$ cat src/rtl/morse_key_classifier_pkg.sv
// Shared state encoding and default Morse unit timing, also used by the downstream decoder.
package morse_key_classifier_pkg;

   typedef enum logic [1:0] {
      StIdle  = 2'd0,
      StPress = 2'd1,
      StGap   = 2'd2
   } state_e;

   // 100 ms per unit at 50 MHz
   localparam int unsigned DefClkPerUnit     = 5000000;
   localparam int unsigned DefDashUnits      = 2;
   localparam int unsigned DefLetterGapUnits = 2;
   localparam int unsigned DefWordGapUnits   = 5;

endpackage

$ cat src/rtl/morse_unit_timer.sv
// Prescaler producing one unit_tick per Morse unit, plus a saturating count of elapsed units.
module morse_unit_timer
   import morse_key_classifier_pkg::*;
#(
   parameter int unsigned CLK_PER_UNIT   = DefClkPerUnit,
   parameter int unsigned WORD_GAP_UNITS = DefWordGapUnits,
   parameter int unsigned UNIT_W         = $clog2(WORD_GAP_UNITS + 1)
) (
   input  logic              clk,
   input  logic              clrn,
   input  logic              clear,
   input  logic              enable,
   output logic              unit_tick,
   output logic [UNIT_W-1:0] unit_cnt
);

   localparam int unsigned PW = $clog2(CLK_PER_UNIT);
   localparam logic [PW-1:0]     PrescLast = PW'(CLK_PER_UNIT - 1);
   localparam logic [UNIT_W-1:0] UnitMax   = UNIT_W'(WORD_GAP_UNITS);

   logic [PW-1:0] presc_q;

   assign unit_tick = enable && (presc_q == PrescLast);

   always_ff @(posedge clk or negedge clrn) begin
      if (!clrn) begin
         presc_q  <= '0;
         unit_cnt <= '0;
      end else if (clear) begin
         presc_q  <= '0;
         unit_cnt <= '0;
      end else if (enable) begin
         presc_q <= unit_tick ? '0 : presc_q + PW'(1);
         if (unit_tick && (unit_cnt != UnitMax)) begin
            unit_cnt <= unit_cnt + UNIT_W'(1);
         end
      end
   end

endmodule

$ cat src/rtl/morse_key_classifier.sv
// Classifies conditioned key presses into dot/dash symbols and flags letter and word gaps.
module morse_key_classifier
   import morse_key_classifier_pkg::*;
#(
   parameter int unsigned CLK_PER_UNIT     = DefClkPerUnit,
   parameter int unsigned DASH_UNITS       = DefDashUnits,
   parameter int unsigned LETTER_GAP_UNITS = DefLetterGapUnits,
   parameter int unsigned WORD_GAP_UNITS   = DefWordGapUnits
) (
   input  logic clk,
   input  logic clrn,
   input  logic key_in,
   output logic sym_valid,
   output logic sym_is_dash,
   output logic letter_end,
   output logic word_end,
   output logic busy
);

   localparam int unsigned UnitW = $clog2(WORD_GAP_UNITS + 1);
   localparam logic [UnitW-1:0] DashCnt   = UnitW'(DASH_UNITS);
   localparam logic [UnitW-1:0] DashM1    = UnitW'(DASH_UNITS - 1);
   localparam logic [UnitW-1:0] LetterM1  = UnitW'(LETTER_GAP_UNITS - 1);
   localparam logic [UnitW-1:0] WordM1    = UnitW'(WORD_GAP_UNITS - 1);

   state_e           state_q, state_d;
   logic             sync1_q, key_s, key_prev;
   logic [1:0]       prime_q;
   logic             rise, fall;
   logic             timer_clear, unit_tick;
   logic [UnitW-1:0] unit_cnt;
   logic             letter_done_q, letter_done_d;
   logic             letter_hit, word_hit, dash_hit;
   logic             sym_valid_d, sym_is_dash_d, letter_end_d, word_end_d;

   // key_prev stays high until the synchronizer has refilled, so a key held through reset
   // only counts once it has been released.
   always_ff @(posedge clk or negedge clrn) begin
      if (!clrn) begin
         sync1_q  <= 1'b0;
         key_s    <= 1'b0;
         prime_q  <= 2'b00;
         key_prev <= 1'b1;
      end else begin
         sync1_q  <= key_in;
         key_s    <= sync1_q;
         prime_q  <= {prime_q[0], 1'b1};
         key_prev <= prime_q[1] ? key_s : 1'b1;
      end
   end

   assign rise = key_s & ~key_prev;
   assign fall = ~key_s & key_prev;

   morse_unit_timer #(
      .CLK_PER_UNIT   (CLK_PER_UNIT),
      .WORD_GAP_UNITS (WORD_GAP_UNITS),
      .UNIT_W         (UnitW)
   ) u_timer (
      .clk       (clk),
      .clrn      (clrn),
      .clear     (timer_clear),
      .enable    (state_q != StIdle),
      .unit_tick (unit_tick),
      .unit_cnt  (unit_cnt)
   );

   // A tick landing in the fall cycle still counts toward the press length.
   assign dash_hit   = (unit_cnt >= DashCnt) || (unit_tick && (unit_cnt == DashM1));
   assign letter_hit = (state_q == StGap) && !rise && !letter_done_q && unit_tick &&
                       (unit_cnt == LetterM1);
   assign word_hit   = (state_q == StGap) && !rise && unit_tick && (unit_cnt == WordM1);

   always_ff @(posedge clk or negedge clrn) begin
      if (!clrn) begin
         state_q       <= StIdle;
         letter_done_q <= 1'b0;
         sym_valid     <= 1'b0;
         sym_is_dash   <= 1'b0;
         letter_end    <= 1'b0;
         word_end      <= 1'b0;
      end else begin
         state_q       <= state_d;
         letter_done_q <= letter_done_d;
         sym_valid     <= sym_valid_d;
         sym_is_dash   <= sym_is_dash_d;
         letter_end    <= letter_end_d;
         word_end      <= word_end_d;
      end
   end

   always_comb begin
      state_d = state_q;
      case (state_q)
         StIdle:  if (rise) state_d = StPress;
         StPress: if (fall) state_d = StGap;
         StGap: begin
            if (rise) begin
               state_d = StPress;
            end else if (word_hit) begin
               state_d = StIdle;
            end
         end
         default: state_d = StIdle;
      endcase
      timer_clear   = (state_q == StIdle) || (state_d != state_q);
      letter_done_d = (state_q == StGap) && !rise && (letter_done_q || letter_hit);
   end

   always_comb begin
      sym_valid_d   = (state_q == StPress) && fall;
      sym_is_dash_d = sym_valid_d && dash_hit;
      letter_end_d  = letter_hit;
      word_end_d    = word_hit;
   end

   assign busy = (state_q != StIdle);

endmodule

$ cat config.mk
export PLATFORM = ihp-sg13g2
export DESIGN_NAME = morse_key_classifier
export DESIGN_NICKNAME = d
export VERILOG_FILES = /design/src/rtl/morse_key_classifier_pkg.sv /design/src/rtl/morse_unit_timer.sv /design/src/rtl/morse_key_classifier.sv
export SDC_FILE = /design/constraint.sdc
export NUM_CORES = 1
export LEC_CHECK = 0
export BUFFER_PORTS_ARGS = -buffer_cell sg13g2_buf_2
export CORE_UTILIZATION = 64
export CTS_BUF_LIST = sg13g2_buf_4
export DETAILED_ROUTE_END_ITERATION = 7
export HOLD_SLACK_MARGIN = 0.12
export PLACE_DENSITY = 0.85
export SYNTH_ARGS = -nofsm -noshare
export SYNTH_HDL_FRONTEND = slang
export SYNTH_SLANG_ARGS = --single-unit
$ cat constraint.sdc
create_clock -name clk -period 2.4 [get_ports clk]
set_clock_uncertainty 0.15 [all_clocks]
set_input_delay 0.36 -clock clk [delete_from_list [all_inputs] [get_ports clk]]
set_output_delay 0.36 -clock clk [all_outputs]
set_load 0.05 [all_outputs]
$ cat ihp-sg13g2_excerpts/config.mk
# Excerpt of ihp-sg13g2/config.mk
# The design's config.mk overrides what is set with ?=.
export DONT_USE_CELLS += \
sg13g2_lgcp_1 \
sg13g2_sighold \
sg13g2_slgcp_1 \
sg13g2_dfrbp_2
export CORE_MARGIN ?= 17.5
export PLACE_DENSITY ?= 0.65
export MIN_ROUTING_LAYER    ?= Metal2
export MAX_ROUTING_LAYER    ?= Metal5
$ cat ihp-sg13g2_excerpts/tech.lef
# Excerpt of ihp-sg13g2/lef/sg13g2_tech.lef
LAYER Metal2
  TYPE ROUTING ;
  DIRECTION VERTICAL ;
  PITCH 0.48 ;
  WIDTH 0.20 ;
END Metal2
LAYER Metal3
  TYPE ROUTING ;
  DIRECTION HORIZONTAL ;
  PITCH 0.42 ;
  WIDTH 0.20 ;
END Metal3
LAYER Metal4
  TYPE ROUTING ;
  DIRECTION VERTICAL ;
  PITCH 0.48 ;
  WIDTH 0.20 ;
END Metal4
LAYER Metal5
  TYPE ROUTING ;
  DIRECTION HORIZONTAL ;
  PITCH 0.42 ;
  WIDTH 0.20 ;
END Metal5
# Excerpt of ihp-sg13g2/lef/sg13g2_stdcell.lef
SITE CoreSite
  CLASS CORE ;
  SIZE 0.48 BY 3.78 ;
END CoreSite
$ cat ihp-sg13g2_excerpts/setRC.tcl
# Excerpt of ihp-sg13g2/setRC.tcl
# Resistance in kohm and capacitance in pF, per um of wire. Final timing uses extracted values instead.
set_layer_rc -layer Metal2 -resistance 2.53519E-03 -capacitance 1.69121E-04
set_layer_rc -layer Metal3 -resistance 1.54329E-03 -capacitance 1.82832E-04
set_layer_rc -layer Metal4 -resistance 6.31424E-04 -capacitance 1.66454E-04
set_layer_rc -layer Metal5 -resistance 6.84051E-04 -capacitance 8.57431E-05
set_wire_rc -signal -resistance 2.07259E-03 -capacitance 1.73072E-04
set_wire_rc -clock -resistance 2.48603E-03 -capacitance 1.44812E-04
$ cat ihp-sg13g2_excerpts/cells.lib
/* An excerpt, not the whole library; the values are those that the flow read. Cells: for some kinds
   of gate, the type with the most total area after synthesis of run 1. Some cells of the worst
   setup path after synthesis of run 1 are included. Some of that path's arcs have their delay
   table, with only the index points near the path's slews and loads. Where several tables fit an
   arc's edges, the slowest sets its delay; tables that set no delay on this path are left out.
   Other cells, attributes and tables are omitted. */
/* ihp-sg13g2/lib/sg13g2_stdcell_typ_1p20V_25C.lib */
library (sg13g2_stdcell_typ_1p20V_25C) {
  delay_model : table_lookup;
  capacitive_load_unit (1,pf);
  leakage_power_unit : "1pW";
  time_unit : "1ns";
  voltage_unit : "1V";
  input_threshold_pct_fall : 50;
  input_threshold_pct_rise : 50;
  nom_temperature : 25;
  nom_voltage : 1.2;
  output_threshold_pct_fall : 50;
  output_threshold_pct_rise : 50;
  slew_lower_threshold_pct_fall : 20;
  slew_lower_threshold_pct_rise : 20;
  slew_upper_threshold_pct_fall : 80;
  slew_upper_threshold_pct_rise : 80;
  operating_conditions (sg13g2_stdcell_typ_1p20V_25C) {
    process : 1;
    temperature : 25;
    voltage : 1.2;
  }
  lu_table_template (TIMING_DELAY_7x7ds1) {
    variable_1 : input_net_transition;
    variable_2 : total_output_net_capacitance;
  }
  cell (sg13g2_and3_1) {
    area : 12.7008;
    pin (X) {
      direction : "output";
      function : "(A*B*C)";
      max_capacitance : 0.3;
      timing () {
        related_pin : "A";
        timing_sense : positive_unate;
        timing_type : combinational;
        cell_rise (TIMING_DELAY_7x7ds1) {
          index_1 ("0.174, 0.3294");
          index_2 ("0.001, 0.0234");
          values ( \
            "0.144849, 0.222502", \
            "0.178454, 0.258423" \
          );
        }
      }
    }
    pin (A) {
      direction : "input";
      capacitance : 0.00253572;
      rise_capacitance : 0.0025286;
      fall_capacitance : 0.00254283;
    }
    pin (B) {
      direction : "input";
      capacitance : 0.00251441;
      rise_capacitance : 0.00255653;
      fall_capacitance : 0.00247229;
    }
    pin (C) {
      direction : "input";
      capacitance : 0.00252248;
      rise_capacitance : 0.00257661;
      fall_capacitance : 0.00246835;
    }
  }
  cell (sg13g2_and4_1) {
    area : 14.5152;
    pin (X) {
      direction : "output";
      function : "(A*B*C*D)";
      max_capacitance : 0.3;
      timing () {
        related_pin : "C";
        timing_sense : positive_unate;
        timing_type : combinational;
        cell_rise (TIMING_DELAY_7x7ds1) {
          index_1 ("0.0186, 0.0966");
          index_2 ("0.001, 0.0234, 0.039");
          values ( \
            "0.135677, 0.218892, 0.264012", \
            "0.163985, 0.247489, 0.292928" \
          );
        }
      }
    }
    pin (A) {
      direction : "input";
      capacitance : 0.00236977;
      rise_capacitance : 0.0023564;
      fall_capacitance : 0.00238314;
    }
    pin (B) {
      direction : "input";
      capacitance : 0.00249579;
      rise_capacitance : 0.00253026;
      fall_capacitance : 0.00246131;
    }
    pin (C) {
      direction : "input";
      capacitance : 0.00249119;
      rise_capacitance : 0.00253497;
      fall_capacitance : 0.00244741;
    }
    pin (D) {
      direction : "input";
      capacitance : 0.00249915;
      rise_capacitance : 0.00255237;
      fall_capacitance : 0.00244592;
    }
  }
  cell (sg13g2_dfrbpq_1) {
    area : 48.9888;
    cell_leakage_power : 510.516;
    pin (Q) {
      direction : "output";
      function : "IQ";
      max_capacitance : 0.3;
      timing () {
        related_pin : "CLK";
        timing_sense : non_unate;
        timing_type : rising_edge;
        cell_rise (TIMING_DELAY_7x7ds1) {
          index_1 ("0.0186, 0.0966");
          index_2 ("0.001, 0.0234");
          values ( \
            "0.156312, 0.221556", \
            "0.193883, 0.259702" \
          );
        }
      }
    }
    pin (CLK) {
      direction : "input";
      capacitance : 0.00276968;
      rise_capacitance : 0.00296935;
      fall_capacitance : 0.00253673;
    }
    pin (D) {
      direction : "input";
      capacitance : 0.00141962;
      rise_capacitance : 0.00140953;
      fall_capacitance : 0.00142972;
    }
    pin (RESET_B) {
      direction : "input";
      capacitance : 0.00508666;
      rise_capacitance : 0.00509659;
      fall_capacitance : 0.00507838;
    }
    ff (IQ,IQN) {
      clear : "RESET_B'";
      clocked_on : "CLK";
      next_state : "D";
    }
  }
  cell (sg13g2_mux2_1) {
    area : 18.144;
    pin (X) {
      direction : "output";
      function : "(!S*A0)+(S*A1)";
      max_capacitance : 0.3;
      timing () {
        related_pin : "S";
        timing_sense : negative_unate;
        timing_type : combinational;
        when : "(A0 * !A1)";
        cell_fall (TIMING_DELAY_7x7ds1) {
          index_1 ("0.0186, 0.0966");
          index_2 ("0.001, 0.0234");
          values ( \
            "0.138607, 0.204684", \
            "0.171992, 0.237997" \
          );
        }
      }
    }
    pin (A0) {
      direction : "input";
      capacitance : 0.00278055;
      rise_capacitance : 0.00282301;
      fall_capacitance : 0.00273808;
    }
    pin (A1) {
      direction : "input";
      capacitance : 0.00288461;
      rise_capacitance : 0.0029269;
      fall_capacitance : 0.00284232;
    }
    pin (S) {
      direction : "input";
      capacitance : 0.00505031;
      rise_capacitance : 0.00509659;
      fall_capacitance : 0.00500403;
    }
  }
  cell (sg13g2_nor2_1) {
    area : 7.2576;
    cell_leakage_power : 82.9235;
    pin (Y) {
      direction : "output";
      function : "!(A+B)";
      max_capacitance : 0.3;
    }
    pin (A) {
      direction : "input";
      capacitance : 0.00304068;
      rise_capacitance : 0.00301218;
      fall_capacitance : 0.00306918;
    }
    pin (B) {
      direction : "input";
      capacitance : 0.00291906;
      rise_capacitance : 0.00299277;
      fall_capacitance : 0.00284534;
    }
  }
  cell (sg13g2_nor4_1) {
    area : 10.8864;
    pin (Y) {
      direction : "output";
      function : "!(A+B+C+D)";
      max_capacitance : 0.3;
      timing () {
        related_pin : "B";
        timing_sense : negative_unate;
        timing_type : combinational;
        cell_rise (TIMING_DELAY_7x7ds1) {
          index_1 ("0.0186, 0.0966, 0.174");
          index_2 ("0.001, 0.0234, 0.039");
          values ( \
            "0.110973, 0.377816, 0.561058", \
            "0.136035, 0.404107, 0.587948", \
            "0.152795, 0.425111, 0.609337" \
          );
        }
      }
    }
    pin (A) {
      direction : "input";
      capacitance : 0.00298675;
      rise_capacitance : 0.0029524;
      fall_capacitance : 0.00302109;
    }
    pin (B) {
      direction : "input";
      capacitance : 0.003003;
      rise_capacitance : 0.00299387;
      fall_capacitance : 0.00301212;
    }
    pin (C) {
      direction : "input";
      capacitance : 0.00297233;
      rise_capacitance : 0.00298617;
      fall_capacitance : 0.00295848;
    }
    pin (D) {
      direction : "input";
      capacitance : 0.00283259;
      rise_capacitance : 0.00292446;
      fall_capacitance : 0.00274073;
    }
  }
  cell (sg13g2_or2_1) {
    area : 9.072;
    pin (X) {
      direction : "output";
      function : "(A+B)";
      max_capacitance : 0.3;
      timing () {
        related_pin : "B";
        timing_sense : positive_unate;
        timing_type : combinational;
        cell_rise (TIMING_DELAY_7x7ds1) {
          index_1 ("0.0186, 0.0966, 0.174");
          index_2 ("0.039, 0.0648, 0.108");
          values ( \
            "0.161141, 0.232647, 0.352077", \
            "0.196159, 0.267878, 0.387377", \
            "0.218268, 0.289655, 0.40913" \
          );
        }
      }
    }
    pin (A) {
      direction : "input";
      capacitance : 0.00246875;
      rise_capacitance : 0.0024593;
      fall_capacitance : 0.00247819;
    }
    pin (B) {
      direction : "input";
      capacitance : 0.00229712;
      rise_capacitance : 0.00234896;
      fall_capacitance : 0.00224527;
    }
  }
  cell (sg13g2_xor2_1) {
    area : 14.5152;
    cell_leakage_power : 184.817;
    pin (X) {
      direction : "output";
      function : "(A^B)";
      max_capacitance : 0.3;
    }
    pin (A) {
      direction : "input";
      capacitance : 0.00574527;
      rise_capacitance : 0.00581365;
      fall_capacitance : 0.00567688;
    }
    pin (B) {
      direction : "input";
      capacitance : 0.00513561;
      rise_capacitance : 0.00521677;
      fall_capacitance : 0.00505445;
    }
  }
}
== Word level (Yosys, flattened, before mapping) ==
Cells that the tools add are included.
Word-level totals
  register bits: 38
  input bits: 3
  output and inout bits: 5
  logic and storage cells: 60
Operators by class
  add/subtract/negate cells: 2
  magnitude comparators: 1
  eq/ne operators: 7
  muxes and demuxes: 12
  bitwise operators: 4
  reductions and logical operators: 22
Operators with widths (count)
  two-way mux 23 bit: 3
  adder 23 x 1 -> 23 bit, second input constant: 1
  equality test 23 bit, second input constant: 1
  logical AND 1 bit: 12
  two-way mux 3 bit: 3
  two-way mux 2 bit: 4
  one-hot mux 2 bit (3 select lines): 1
  nonzero test 2 bit: 3
  adder 3 x 1 -> 3 bit, second input constant: 1
  equality test 3 x 1 -> 1 bit, second input constant: 1
  equality test 3 bit, second input constant: 1
  greater-or-equal comparator 3 x 2 -> 1 bit, second input constant: 1
  logical OR 1 bit: 3
  inequality test 3 bit, second input constant: 1
  bitwise AND 1 bit: 2
  equality test 2 x 1 -> 1 bit, second input constant: 1
  equality test 2 bit, second input constant: 1
  zero test 1 bit: 2
  zero test 2 bit: 1
  inequality test 2 bit: 1
  inverter 1 bit: 2
  AND reduction 2 bit: 1
  two-way mux 1 bit: 1

== Longest topological paths before layout ==
Gate-level depths: netlist of run 1.
  word-level depth: 13
  gate-level depth with buffers: 7

== Modules after synthesis ==
From an unflattened synthesis of run 1, not the netlist that was laid out.
Unflattened totals
  cell total of the unflattened synthesis: 189
  area total of the unflattened synthesis: 3313.1 µm²
Modules (own cells, without submodules)
  morse_unit_timer: times used 1, cells an instance 148, area an instance 2473.0 µm², sequential area each 1273.7 µm²
  morse_key_classifier: times used 1, cells an instance 41, area an instance 840.0 µm², sequential area each 587.9 µm²

== Worst setup path before layout of run 1 ==
OpenSTA, ideal clock, no wires.
  path type: reg-to-reg
  from: register state_q[0]
  to: register u_timer.unit_cnt[2]
  setup time: 139 ps
  arrival time: 1102 ps
  data required time: 2111 ps
  path slack: 1009 ps
  stages on the path, launching flop included: 6
  path buffers: 0
  period minus slack after synthesis: 1391 ps
  cell sequence: dfrbpq_1 > or2_1 > and3_1 > and4_1 > mux2_1 > nor4_1
On the way
  word-level cells in the longest chain between the ends: 11
Ends and longest elaborated chain
  start: declaration: RTL line morse_key_classifier.sv:26  | state_e state_q, state_d;
  start signal: assignment: RTL line morse_key_classifier.sv:76  | state_q <= StIdle;
  start signal: assignment: RTL line morse_key_classifier.sv:83  | state_q <= state_d;
  nonzero test 2 bit *
  net busy: RTL line morse_key_classifier.sv:17  | output logic busy
  logical AND 1 bit: RTL line morse_unit_timer.sv:23  | assign unit_tick = enable && (presc_q == PrescLast);
  logical AND 1 bit (2 in series): RTL line morse_key_classifier.sv:72  | assign word_hit = (state_q == StGap) && !rise && unit_tick && (unit_cnt == WordM1);
  two-way mux 2 bit: RTL line morse_key_classifier.sv:100  | end else if (word_hit) begin
  two-way mux 2 bit: RTL line morse_key_classifier.sv:98  | if (rise) begin
  one-hot mux 2 bit (3 select lines): RTL line morse_key_classifier.sv:94  | case (state_q)
  inequality test 2 bit: RTL line morse_key_classifier.sv:106  | timer_clear = (state_q == StIdle) || (state_d != state_q);
  logical OR 1 bit: RTL line morse_key_classifier.sv:106
  nonzero test 2 bit (no line)
  AND reduction 2 bit (no line)
  end signal: assignment: RTL line morse_unit_timer.sv:35  | unit_cnt <= unit_cnt + UNIT_W'(1);
  end: declaration: RTL line morse_unit_timer.sv:14  | output logic [UNIT_W-1:0] unit_cnt
Mark *: on every way through the listed nets, which the timed path passes. The rest lies on a longest branch.
A chain may end at the register's enable or synchronous reset.

== Final worst setup path of run 1 ==
  from: register u_timer.presc_q[0]
  to: register u_timer.presc_q[17]
On the way
  word-level cells in the longest chain between the ends: 10
Ends and longest elaborated chain
  start: declaration: RTL line morse_unit_timer.sv:21  | logic [PW-1:0] presc_q;
  start signal: assignment: RTL line morse_unit_timer.sv:33  | presc_q <= unit_tick ? '0 : presc_q + PW'(1);
  equality test 23 bit: RTL line morse_unit_timer.sv:23
  logical AND 1 bit: RTL line morse_unit_timer.sv:23
  logical AND 1 bit (2 in series): RTL line morse_key_classifier.sv:72
  two-way mux 2 bit: RTL line morse_key_classifier.sv:100
  two-way mux 2 bit: RTL line morse_key_classifier.sv:98
  one-hot mux 2 bit (3 select lines): RTL line morse_key_classifier.sv:94
  inequality test 2 bit: RTL line morse_key_classifier.sv:106
  logical OR 1 bit: RTL line morse_key_classifier.sv:106
  two-way mux 23 bit / nonzero test 2 bit (equally long branches)
Several ways; a longest one is shown, not always the timed one. The select of a mux whose other input is x is not followed.

== Cells and area after synthesis of run 1, for the excerpt's cell types ==
Instances and area
  dfrbpq_1: count 38, total area 1861.6 µm²
  nor2_1: count 31, total area 225.0 µm²
  xor2_1: count 14, total area 203.2 µm²
  and4_1: count 8, total area 116.1 µm²
  and3_1: count 8, total area 101.6 µm²
  nor4_1: count 3, total area 32.7 µm²
  mux2_1: count 1, total area 18.1 µm²
  or2_1: count 2, total area 18.1 µm²
  other types (20): count 71, total area 685.8 µm²
  total: count 176, total area 3262.3 µm²

== Worst setup path after synthesis of run 1, arc by arc ==
OpenSTA, ideal clock, no wires.
Start of the path
  path type: reg-to-reg
  launch clock arrival: 0.0000 ns
Arcs
  dfrbpq_1: pins CLK -> Q, transitions rise -> rise, input transition 0.0000 ns, output load 0.0142 pF, arc delay 0.1859 ns
  or2_1: pins B -> X, transitions rise -> rise, input transition 0.0680 ns, output load 0.0525 pF, arc delay 0.2209 ns
  and3_1: pins A -> X, transitions rise -> rise, input transition 0.2201 ns, output load 0.0107 pF, arc delay 0.1888 ns
  and4_1: pins C -> X, transitions rise -> rise, input transition 0.0660 ns, output load 0.0164 pF, arc delay 0.2101 ns
  mux2_1: pins S -> X, transitions rise -> fall, input transition 0.0900 ns, output load 0.0030 pF, arc delay 0.1751 ns
  nor4_1: pins B -> Y, transitions fall -> rise, input transition 0.0358 ns, output load 0.0014 pF, arc delay 0.1214 ns
End of the path
  arrival time: 1.1022 ns
  data required time: 2.1111 ns
  path slack: 1.0089 ns

==> summary.md, run 1 <==
| Metric | Value |
|---|---|
| CP Buf/Inv Count | 1 |
| Routed length on Metal4 | 259 um |
| N_taps | 0 |
| GPL Wtd Cong | 0.455 |
| Ys flop type | dfrbpq_1 |
| Number of buffers created by CTS | 9 |
| Final Hold Fails | 0 |
| Crit-path max FO | 6 |
| Max IR drop VDD | 2.09 mV |
| Post-synth cell types | 28 |
| Initial antenna violation count | 0 |
| Metal3 WL | 1840 um |
| Reg2Reg Setup Slack | 0.65 ns |
| Seq. cell area | 1860 sq um |
| Pins Over Slew Limit | 0 |
| DIE AREA | 11,300 sq um |
| DRT Pass-1 Iters | 4 |
| Vias | 1,319 |
| Area of the multi-input gates | 1290 sq um |
| WL Metal2 | 2530 um |
| Max clock buf depth | 2 |
| Power Density | 362 nW/um^2 |
| Violation count after the first detailed-route iteration | 129 |
| Tmin final | 1.75 ns |
| Critical path, cell by cell | nand4_1 -> nor4_1 -> buf_1 -> nand4_1 -> xor2_1 -> nor2_1 |
| Worst-margin pin slew | 0.503 ns |
| Hold path depth | 1 |
| Fin crit share | 72.9% |
| Nets | 204 |
| # DRC | 0 |
| Routed WL | 4620 um |
| Synth Cell Area | 3260 sq um |
| Max-fanout violation count | 0 |
| Hold endpoint | letter_end$_DFF_PN0_ |
| Vias per cell | 6.56 |
| First-pass GRT wire length | 8140 um |
| Max Freq | 572 MHz |
| CP max stage cell | nor4_1 |
| Post_cts resized | 0 |
| Gr ovfl total | 0 |
| Clock root cell | buf_4 |
| Total of max-cap violations | 0 |
| Seq/Total Area, Yosys | 57.1% |
| FF+latch count, synth | 38 |
| Post-synth top area share | 57.1% |
| Wire per inst | 23.0 um |
| Crit path kind | flop to flop |
| Area Overhead vs Synth | 8.12% |
| Clk Latency, worst-skew pair | 0.22 ns |
| Area contributors post-synth | dfrbpq_1 57%, nor2_1 6.9%, xor2_1 6.2%, and4_1 3.6%, xnor2_1 3.6% |
| Leading cell types by count after synthesis | 38 x dfrbpq_1, 31 x nor2_1, 14 x xor2_1 |
| Core area | 4830 sq um |
| Reg2Reg Depth | 6 |
| Arrival time at the worst endpoint | 1.68 ns |
| Top-count cell post-synth | dfrbpq_1 |
| Fraction of layout cells with a size suffix above 1 | 8.46% |
| Die Span X | 106 um |
| Worst min path class | flop to flop |
| H-tree levels | 3 |
| Yosys warns | 1 |
| Worst hold start | letter_done_q$_DFF_PN0_ |
| Leakage | 99.8 nW |
| Clk sink count | 38 |
| Die H | 106 um |
| I/O pin cnt | 8 |
| Post-route ant nets | 0 |
| Filler cell count | 210 |
| Worst R2R End | u_timer.presc_q[17]$_DFF_PN0_ |
| Worst reg2reg path startpoint | u_timer.presc_q[0]$_DFF_PN0_ |
| Clock slew at reported path FFs | 0.04 ns |
| Outcome | finished, final reports clean |
| Syn Inst Count | 176 |
| DP HPWL | 3490 um |
| Required time of the critical path | 2.33 ns |
| Vias in the first global route | 1,366 |
| Mapped Avg Cell Area | 18.5 sq um |
| Crit path largest cell delay | 0.46 ns |
| GR Util All Layers | 6.66% |
| Area after DPL | 3320 sq um |
| Syn nets | 179 |
| Post-synth top area cell | dfrbpq_1 |
| Critical Path End Type | flop |
| Largest delay share family, worst path | simple AND/OR/NAND/NOR gates |
| Ant diodes | 0 |
| Cell mode on critical path | nand4_1 |
| Setup TNS | 0 ns |
| Cell area after layout | 3530 sq um |
| Final setup fails | 0 |
| Starting density of the core | 67.5% |
| Setup crit start kind | flop |
| Largest net degree at the start of global routing | 9 |
| CTS tree | done |
| Unrepaired setup endpoints after global routing | false |
| Row cnt | 18 |
| Port bufs | 7 |
| Max_slew headroom | 79.9% |
[through the flow]
stage	utilization (%)	hold WS (ns)	total power, mW	setup WS [ns]	cells
after floorplan	-	0.0336	0.982	1.01	176
after global placement	68.7	0.0340	0.998	0.860	186
after detailed placement	68.7	0.0382	1.00	0.714	186
after CTS	73.0	0.140	1.28	0.700	201
after global routing	73.0	0.159	1.32	0.520	201
final	73.0	0.124	1.28	0.651	201
[layout make-up]
cell class	instances	share of cell area [%]
Clock buffer	9	3.70
Clock inverter	2	0.309
Inverter	8	1.23
Multi-Input combinational cell	124	36.5
Sequential cell	38	52.8
Tie cell	1	0.206
Timing Repair Buffer	19	5.30
[per-layer routing]
layer | vias up | track usage, % | part of all wire (%)
Metal4 | 0 | 0.695 | 5.6
Metal5 | - | 0 | 0
Metal2 | 614 | 17.9 | 55
Metal1 | 667 | - | -
Metal3 | 38 | 9.19 | 40
[registers in the layout, indices dropped and copies added (netlist names)]
register	cells
sym_valid	1
state_q	2
prime_q	2
letter_end	1
key_prev	1
sym_is_dash	1
letter_done_q	1
u_timer.unit_cnt	3
u_timer.presc_q	23
sync1_q	1
word_end	1
key_s	1
[repair_timing]
action	in CTS	in global routing
setup buffers	0	0
hold buffers	4	0
hold endpoints to repair	4	0
[cells in the final DEF, fill, tap and decap left out, drive strengths merged]
cell type and n:
or2 2, a21o 2, o21ai 2, tiehi 1, a21oi 5, nand2 11, and2 5, a221oi 1
a22oi 1, xnor2 8, dfrbpq 38, dlygate4sd3 4, and3 8, nor4 3, buf 24, nand3 6
nand2b 2, nor2 31, mux2 1, nor2b 5, and4 8, xor2 14, inv 10, nor3 3
nand4 6
[cells by family (layout without fill, tap and decap cells)]
logic type | Yosys count | after routing | share of synthesized area (%)
other cells | 1 | 1 | 0.222
xor+xnor | 22 | 22 | 9.79
compound gates | 11 | 11 | 3.67
mux | 1 | 1 | 0.556
flops | 38 | 38 | 57.1
simple gates | 90 | 90 | 25.4
buf+inv | 13 | 38 | 3.28
[report_power, final]
group,switching (mW),total [mW],internal [mW]
registers,0.0147,0.897,0.882
logic,0.0685,0.102,0.0330
clock network,0.137,0.277,0.140
[worst max path at each step]
stage | end | start | slack [ns] | cells past startpoint
after floorplan | u_timer.unit_cnt[2]$_DFFE_PN0P_ | state_q[0]$_DFF_PN0_ | 1.01 | 5
after global placement | u_timer.presc_q[17]$_DFF_PN0_ | u_timer.presc_q[8]$_DFF_PN0_ | 0.86 | 6
after detailed placement | u_timer.presc_q[17]$_DFF_PN0_ | u_timer.presc_q[0]$_DFF_PN0_ | 0.71 | 6
after CTS | u_timer.presc_q[17]$_DFF_PN0_ | u_timer.presc_q[0]$_DFF_PN0_ | 0.70 | 6
after global routing | u_timer.presc_q[17]$_DFF_PN0_ | u_timer.presc_q[8]$_DFF_PN0_ | 0.52 | 6
final | u_timer.presc_q[17]$_DFF_PN0_ | u_timer.presc_q[0]$_DFF_PN0_ | 0.65 | 6
No activity file was read; power rests on OpenSTA's default activity.
==> inputs of run 2 (changes only) <==
- CORE_UTILIZATION: 64 -> 55
- PLACE_DENSITY: 0.85 -> 0.77
- clock period: 2.4 -> 1.55 ns (I/O delays scaled with it)
==> summary.md, run 2 (same netlist as run 1, synthesis figures left out) <==
| Metric | Value |
|---|---|
| Outcome | finished, final reports clean (unchanged) |
| DP HPWL | 3340 um (was 3490 um) |
| Final setup fails | 0 (unchanged) |
| Core area | 5770 sq um (was 4830 sq um) |
| Most common cell after layout, fill and taps aside | dfrbpq_1 (unchanged) |
| N_taps | 0 (unchanged) |
| H-tree levels | 3 (unchanged) |
| Nets | 210 (was 204) |
| Max_slew headroom | 91.8% (was 79.9%) |
| Pins Over Slew Limit | 0 (unchanged) |
| Largest net degree at the start of global routing | 9 (unchanged) |
| CP Buf/Inv Count | 2 (was 1) |
| Tmin final | 1.43 ns (was 1.75 ns) |
| Starting density of the core | 56.5% (was 67.5%) |
| Worst hold start | prime_q[1]$_DFF_PN0_ (was letter_done_q$_DFF_PN0_) |
| Comb pwr share | 8.2% (was 8.0%) |
| Clk sink count | 38 (unchanged) |
| Max FFs per register | 23 (unchanged) |
| Clk network pwr share | 21.4% (was 21.7%) |
| Biggest register | u_timer.presc_q (unchanged) |
| Final Hold Fails | 0 (unchanged) |
| Worst R2R End | u_timer.presc_q[14]$_DFF_PN0_ (was u_timer.presc_q[17]$_DFF_PN0_) |
| Crit path largest cell delay | 0.23 ns (was 0.46 ns) |
| Hold path depth | 1 (unchanged) |
| GPL Wtd Cong | 0.448 (was 0.455) |
| Commonest cells after routing, fill and taps aside | 37 x dfrbpq_1, 31 x nor2_1, 14 x xor2_1 (was 38 x dfrbpq_1, 31 x nor2_1, 14 x xor2_1) |
| Max clock buf depth | 2 (unchanged) |
| Clk Latency, worst-skew pair | 0.22 ns (about the same) |
| Unrepaired setup endpoints after global routing | false (unchanged) |
| Worst-margin pin slew | 0.204 ns (was 0.503 ns) |
| Routed WL | 4510 um (was 4620 um) |
| Worst reg2reg path startpoint | u_timer.presc_q[1]$_DFF_PN0_ (was u_timer.presc_q[0]$_DFF_PN0_) |
| Largest delay share family, worst path | simple AND/OR/NAND/NOR gates (unchanged) |
| Initial antenna violation count | 0 (unchanged) |
| DRT Pass-1 Iters | 4 (unchanged) |
| Clock slew at reported path FFs | 0.04 ns (about the same) |
| I/O pin cnt | 8 (unchanged) |
| Power Density | 551 nW/um^2 (was 362 nW/um^2) |
| Hold endpoint | key_prev$_DFF_PN1_ (was letter_end$_DFF_PN0_) |
| Post-route ant nets | 0 (unchanged) |
| Critical path, cell by cell | nand4_1 -> nor4_1 -> buf_2 -> buf_1 -> nand3_1 -> xor2_1 -> nor2_1 (was nand4_1 -> nor4_1 -> buf_1 -> nand4_1 -> xor2_1 -> nor2_1) |
| CP max stage cell | dfrbpq_1 (was nor4_1) |
| Reg2Reg Setup Slack | 0.12 ns (was 0.65 ns) |
| Placed cells | 190 (was 186) |
| Die H | 112 um (was 106 um) |
| Filler cell count | 283 (was 210) |
| Crit-path max FO | 6 (unchanged) |
| # DRC | 0 (unchanged) |
| Setup crit start kind | flop (unchanged) |
| Internal Power | 1.64 mW (was 1.05 mW) |
| Fin crit share | 92.2% (was 72.9%) |
| Port bufs | 7 (unchanged) |
| Wire per inst | 21.8 um (was 23.0 um) |
| Fraction of layout cells with a size suffix above 1 | 10.6% (was 8.46%) |
| Setup TNS | 0 ns (unchanged) |
| Psw | 337 uW (was 220 uW) |
| Vias per cell | 6.40 (was 6.56) |
| Reg2Reg Depth | 7 (was 6) |
| Worst min path class | flop to flop (unchanged) |
| Max IR drop VDD | 4.13 mV (was 2.09 mV) |
| Pre-CTS setup slack | 0.0919 ns (was 0.714 ns) |
| Number of buffers created by CTS | 9 (unchanged) |
| Max-fanout violation count | 0 (unchanged) |
| Arrival time at the worst endpoint | 1.37 ns (was 1.68 ns) |
| DIE AREA | 12,500 sq um (was 11,300 sq um) |
| Critical Path End Type | flop (unchanged) |
| Gr ovfl total | 0 (unchanged) |
| Violation count after the first detailed-route iteration | 47 (was 129) |
| Final WS setup | 0.121 ns (was 0.651 ns) |
| Fin util | 62.2% (was 73.0%) |
| Required time of the critical path | 1.49 ns (was 2.33 ns) |
| Max Freq | 700 MHz (was 572 MHz) |
| Total of max-cap violations | 0 (unchanged) |
| Vias in the first global route | 1,307 (was 1,366) |
| Clock root cell | buf_4 (unchanged) |
| Area Overhead vs Synth | 10.0% (was 8.12%) |
| Crit path kind | flop to flop (unchanged) |
| Ant diodes | 0 (unchanged) |
| Sequential group share of total power | 70.4% (was 70.3%) |
| Leakage | 154 nW (was 99.8 nW) |
| Row cnt | 20 (was 18) |
| CTS tree | done (unchanged) |
| Die Span X | 112 um (was 106 um) |
| GR Util All Layers | 5.50% (was 6.66%) |
| Non-Filler Instances | 207 (was 201) |
| First-pass GRT wire length | 7520 um (was 8140 um) |
| Vias | 1,324 (was 1,319) |
| Biggest regs | u_timer.presc_q x23, u_timer.unit_cnt x3 (unchanged) |
| Sw frac | 17.1% (was 17.3%) |
run 2: area by class of cell:
type / count / area (sq um) / area share, %
inverter: 8 / 43.5 / 1.21
timing repair buffer: 25 / 236 / 6.57
multi-input combinational: 124 / 1300 / 36.1
sequential: 38 / 1860 / 51.9
clock buffer: 9 / 131 / 3.64
tie: 1 / 7.26 / 0.202
clock inverter: 2 / 10.9 / 0.303
run 2: repair_timing:
item / in CTS / in global routing
hold endpoints to repair: 7 / 0
setup buffers: 0 / 2
setup endpoints to repair: 0 / 6
hold buffers: 4 / 0
gates resized for setup: 0 / 3
run 2: worst max-delay path by stage:
stage                                      start                              end  cells after the start
finish              u_timer.presc_q[1]$_DFF_PN0_    u_timer.presc_q[14]$_DFF_PN0_                      7
global route        u_timer.presc_q[6]$_DFF_PN0_    u_timer.presc_q[20]$_DFF_PN0_                      7
CTS                 u_timer.presc_q[0]$_DFF_PN0_             letter_end$_DFF_PN0_                      6
detailed placement  u_timer.presc_q[0]$_DFF_PN0_             letter_end$_DFF_PN0_                      6
global placement    u_timer.presc_q[6]$_DFF_PN0_    u_timer.presc_q[12]$_DFF_PN0_                      6
floorplan                   state_q[0]$_DFF_PN0_  u_timer.unit_cnt[2]$_DFFE_PN0P_                      5
run 2: power by group through the flow:
stage	Clock, mW	Combinational [mW]	Sequential (mW)
final	0.423	0.162	1.39
after global placement	0	0.154	1.40
after floorplan	0	0.118	1.40
after detailed placement	0	0.158	1.40
after global routing	0.479	0.179	1.39
after CTS	0.440	0.165	1.39
run 2: metal layers:
metal   vias to the layer above  GRT usage, %  routed length [um]
Metal1                      685             -                   -
Metal2                      597          14.7                2550
Metal3                       42          8.09                1810
Metal4                        0        0.0387                 138
Metal5                        -             0                   0
run 2: metrics by stage:
step           cell area, sq um  power (mW)  hold WS, ns
2_1_floorplan              3260        1.52       0.0336
5_1_grt                    3590        2.05        0.135
6_report                   3590        1.98        0.118
3_5_place_dp               3350        1.56       0.0365
4_1_cts                    3560        1.99        0.123
3_3_place_gp               3350        1.55       0.0345
==> inputs of run 3 (changes only) <==
- CORE_UTILIZATION: 55 -> 61
- PLACE_DENSITY: 0.77 -> 0.82
- clock period: 1.55 -> 1.4 ns (I/O delays scaled with it)
==> summary.md, run 3 (same netlist as run 1, synthesis figures left out) <==
| Metric | Value |
|---|---|
| Crit-path max FO | 5 (was 6) |
| Vias | 1,389 (was 1,324) |
| Placed cells | 195 (was 190) |
| Max IR drop VDD | 5.46 mV (was 4.13 mV) |
| GPL Wtd Cong | 0.456 (was 0.448) |
| Max FFs per register | 23 (unchanged) |
| Final WS setup | 0.0530 ns (was 0.121 ns) |
| Row cnt | 18 (was 20) |
| Routed WL | 5000 um (was 4510 um) |
| Area Overhead vs Synth | 15.5% (was 10.0%) |
| Critical Path End Type | flop (unchanged) |
| Biggest register | u_timer.presc_q (unchanged) |
| Commonest cells after routing, fill and taps aside | 32 x dfrbpq_1, 30 x nor2_1, 18 x buf_1 (was 37 x dfrbpq_1, 31 x nor2_1, 14 x xor2_1) |
| Pins Over Slew Limit | 0 (unchanged) |
| Post-route ant nets | 0 (unchanged) |
| Non-Filler Instances | 219 (was 207) |
| Die Span X | 108 um (was 112 um) |
| Initial antenna violation count | 0 (unchanged) |
| Clk Latency, worst-skew pair | 0.22 ns (about the same) |
| Setup crit start kind | flop (unchanged) |
| Ant diodes | 0 (unchanged) |
| N_taps | 0 (unchanged) |
| H-tree levels | 3 (unchanged) |
| Reg2Reg Setup Slack | 0.05 ns (was 0.12 ns) |
| DIE AREA | 11,700 sq um (was 12,500 sq um) |
| Leakage | 95.6 nW (was 154 nW) |
| Gr ovfl total | 0 (unchanged) |
| Core area | 4930 sq um (was 5770 sq um) |
| Final setup fails | 0 (unchanged) |
| Clock root cell | buf_4 (unchanged) |
| Fin crit share | 96.2% (was 92.2%) |
| Tmin final | 1.35 ns (was 1.43 ns) |
| Pre-CTS setup slack | 0.0265 ns (was 0.0919 ns) |
| Clock slew at reported path FFs | 0.04 ns (about the same) |
| Clk sink count | 38 (unchanged) |
| GR Util All Layers | 6.33% (was 5.50%) |
| DRT Pass-1 Iters | 4 (unchanged) |
| Area after DPL | 3430 sq um (was 3350 sq um) |
| First-pass GRT wire length | 8240 um (was 7520 um) |
| CTS tree | done (unchanged) |
| # DRC | 0 (unchanged) |
| Final Hold Fails | 0 (unchanged) |
| Unrepaired setup endpoints after global routing | true (was false) |
| Required time of the critical path | 1.33 ns (was 1.49 ns) |
| Number of buffers created by CTS | 9 (unchanged) |
| I/O pin cnt | 8 (unchanged) |
| Nets | 222 (was 210) |
| Max clock buf depth | 2 (unchanged) |
| Most common cell after layout, fill and taps aside | dfrbpq_1 (unchanged) |
| Vias in the first global route | 1,373 (was 1,307) |
| Final hold slack | 0.134 ns (was 0.118 ns) |
| Die H | 108 um (was 112 um) |
| Total of max-cap violations | 0 (unchanged) |
| Violation count after the first detailed-route iteration | 52 (was 47) |
| Setup TNS | 0 ns (unchanged) |
| Fraction of layout cells with a size suffix above 1 | 16.0% (was 10.6%) |
| Worst-margin pin slew | 0.230 ns (was 0.204 ns) |
| Biggest regs | u_timer.presc_q x23, u_timer.unit_cnt x3 (unchanged) |
| Outcome | finished, final reports clean (unchanged) |
| Wire per inst | 22.8 um (was 21.8 um) |
| DP HPWL | 3450 um (was 3340 um) |
| Cell area after layout | 3770 sq um (was 3590 sq um) |
| Largest net degree at the start of global routing | 9 (unchanged) |
| Port bufs | 7 (unchanged) |
| Max-fanout violation count | 0 (unchanged) |
| Vias per cell | 6.34 (was 6.40) |
| Max Freq | 742 MHz (was 700 MHz) |
| Arrival time at the worst endpoint | 1.27 ns (was 1.37 ns) |
| Starting density of the core | 66.2% (was 56.5%) |
| Crit path kind | flop to flop (unchanged) |
| Worst min path class | flop to flop (unchanged) |
| Power Density | 586 nW/um^2 (was 551 nW/um^2) |
| Filler cell count | 198 (was 283) |
| Max_slew headroom | 90.8% (was 91.8%) |
## run 3: cell count changes in the layout (fill, tap and decap cells not counted)
cell / previous run / this run
and3_1: 8 / 6
and3_2: 0 / 2
buf_1: 11 / 18
buf_16: 0 / 1
buf_2: 10 / 12
buf_8: 0 / 1
dfrbpq_1: 37 / 32
dfrbpq_2: 1 / 6
dlygate4sd3_1: 4 / 5
nor2_1: 31 / 30
nor2_2: 0 / 1
nor4_1: 2 / 1
nor4_2: 1 / 2
## run 3: area by class of cell
cell class / instances / area [sq um] / share of cell area, %
tie cells: 1 / 7.26 / 0.193
repair buffers: 37 / 390 / 10.4
multi-input cells: 124 / 1310 / 34.8
clock buffers: 9 / 131 / 3.47
clock inverters: 2 / 10.9 / 0.289
flip-flops and latches: 38 / 1870 / 49.7
inverters: 8 / 43.5 / 1.16
## run 3: critical path, stage by stage, from the launching register on
cell	delay (ns)
dfrbpq_1	0.24
nor2_2	0.10
and4_1	0.20
and4_1	0.21
mux2_1	0.17
nor4_1	0.13
## run 3: what timing repair did
action / CTS / global route
hold endpoints to repair: 7 / 0
endpoints found under the setup margin: 0 / 29
gates resized for setup: 0 / 13
hold buffers: 5 / 0
setup buffers: 0 / 8
## run 3: stage by stage
stage               util (%)  power, mW
floorplan                  -       1.68
global placement        69.6       1.73
detailed placement      69.6       1.74
CTS                     74.1       2.21
global route            76.4       2.29
finish                  76.4       2.21
## run 3: path summary, 6_finish.rpt
check | start | cells after the start | to
setup / recovery | u_timer.presc_q[12]$_DFF_PN0_ | 5 | u_timer.unit_cnt[2]$_DFFE_PN0P_
min in group asynchronous | clrn | 2 | key_prev$_DFF_PN1_
hold reg to reg | letter_done_q$_DFF_PN0_ | 2 | letter_done_q$_DFF_PN0_
max in group asynchronous | clrn | 3 | sym_is_dash$_DFF_PN0_
hold / removal | letter_done_q$_DFF_PN0_ | 2 | letter_done_q$_DFF_PN0_
setup reg to reg | u_timer.presc_q[12]$_DFF_PN0_ | 5 | u_timer.unit_cnt[2]$_DFFE_PN0P_
## run 3: report_power, final
part	switching, mW	internal [mW]	total (mW)
clock	0.233	0.239	0.473
combinational	0.128	0.0714	0.199
sequential	0.0180	1.52	1.53
## run 3: metal layers
metal	global-route usage (%)	wire length [um]
Metal2	18.0	2790
Metal3	8.41	1870
Metal5	0	0
Metal4	0.282	348
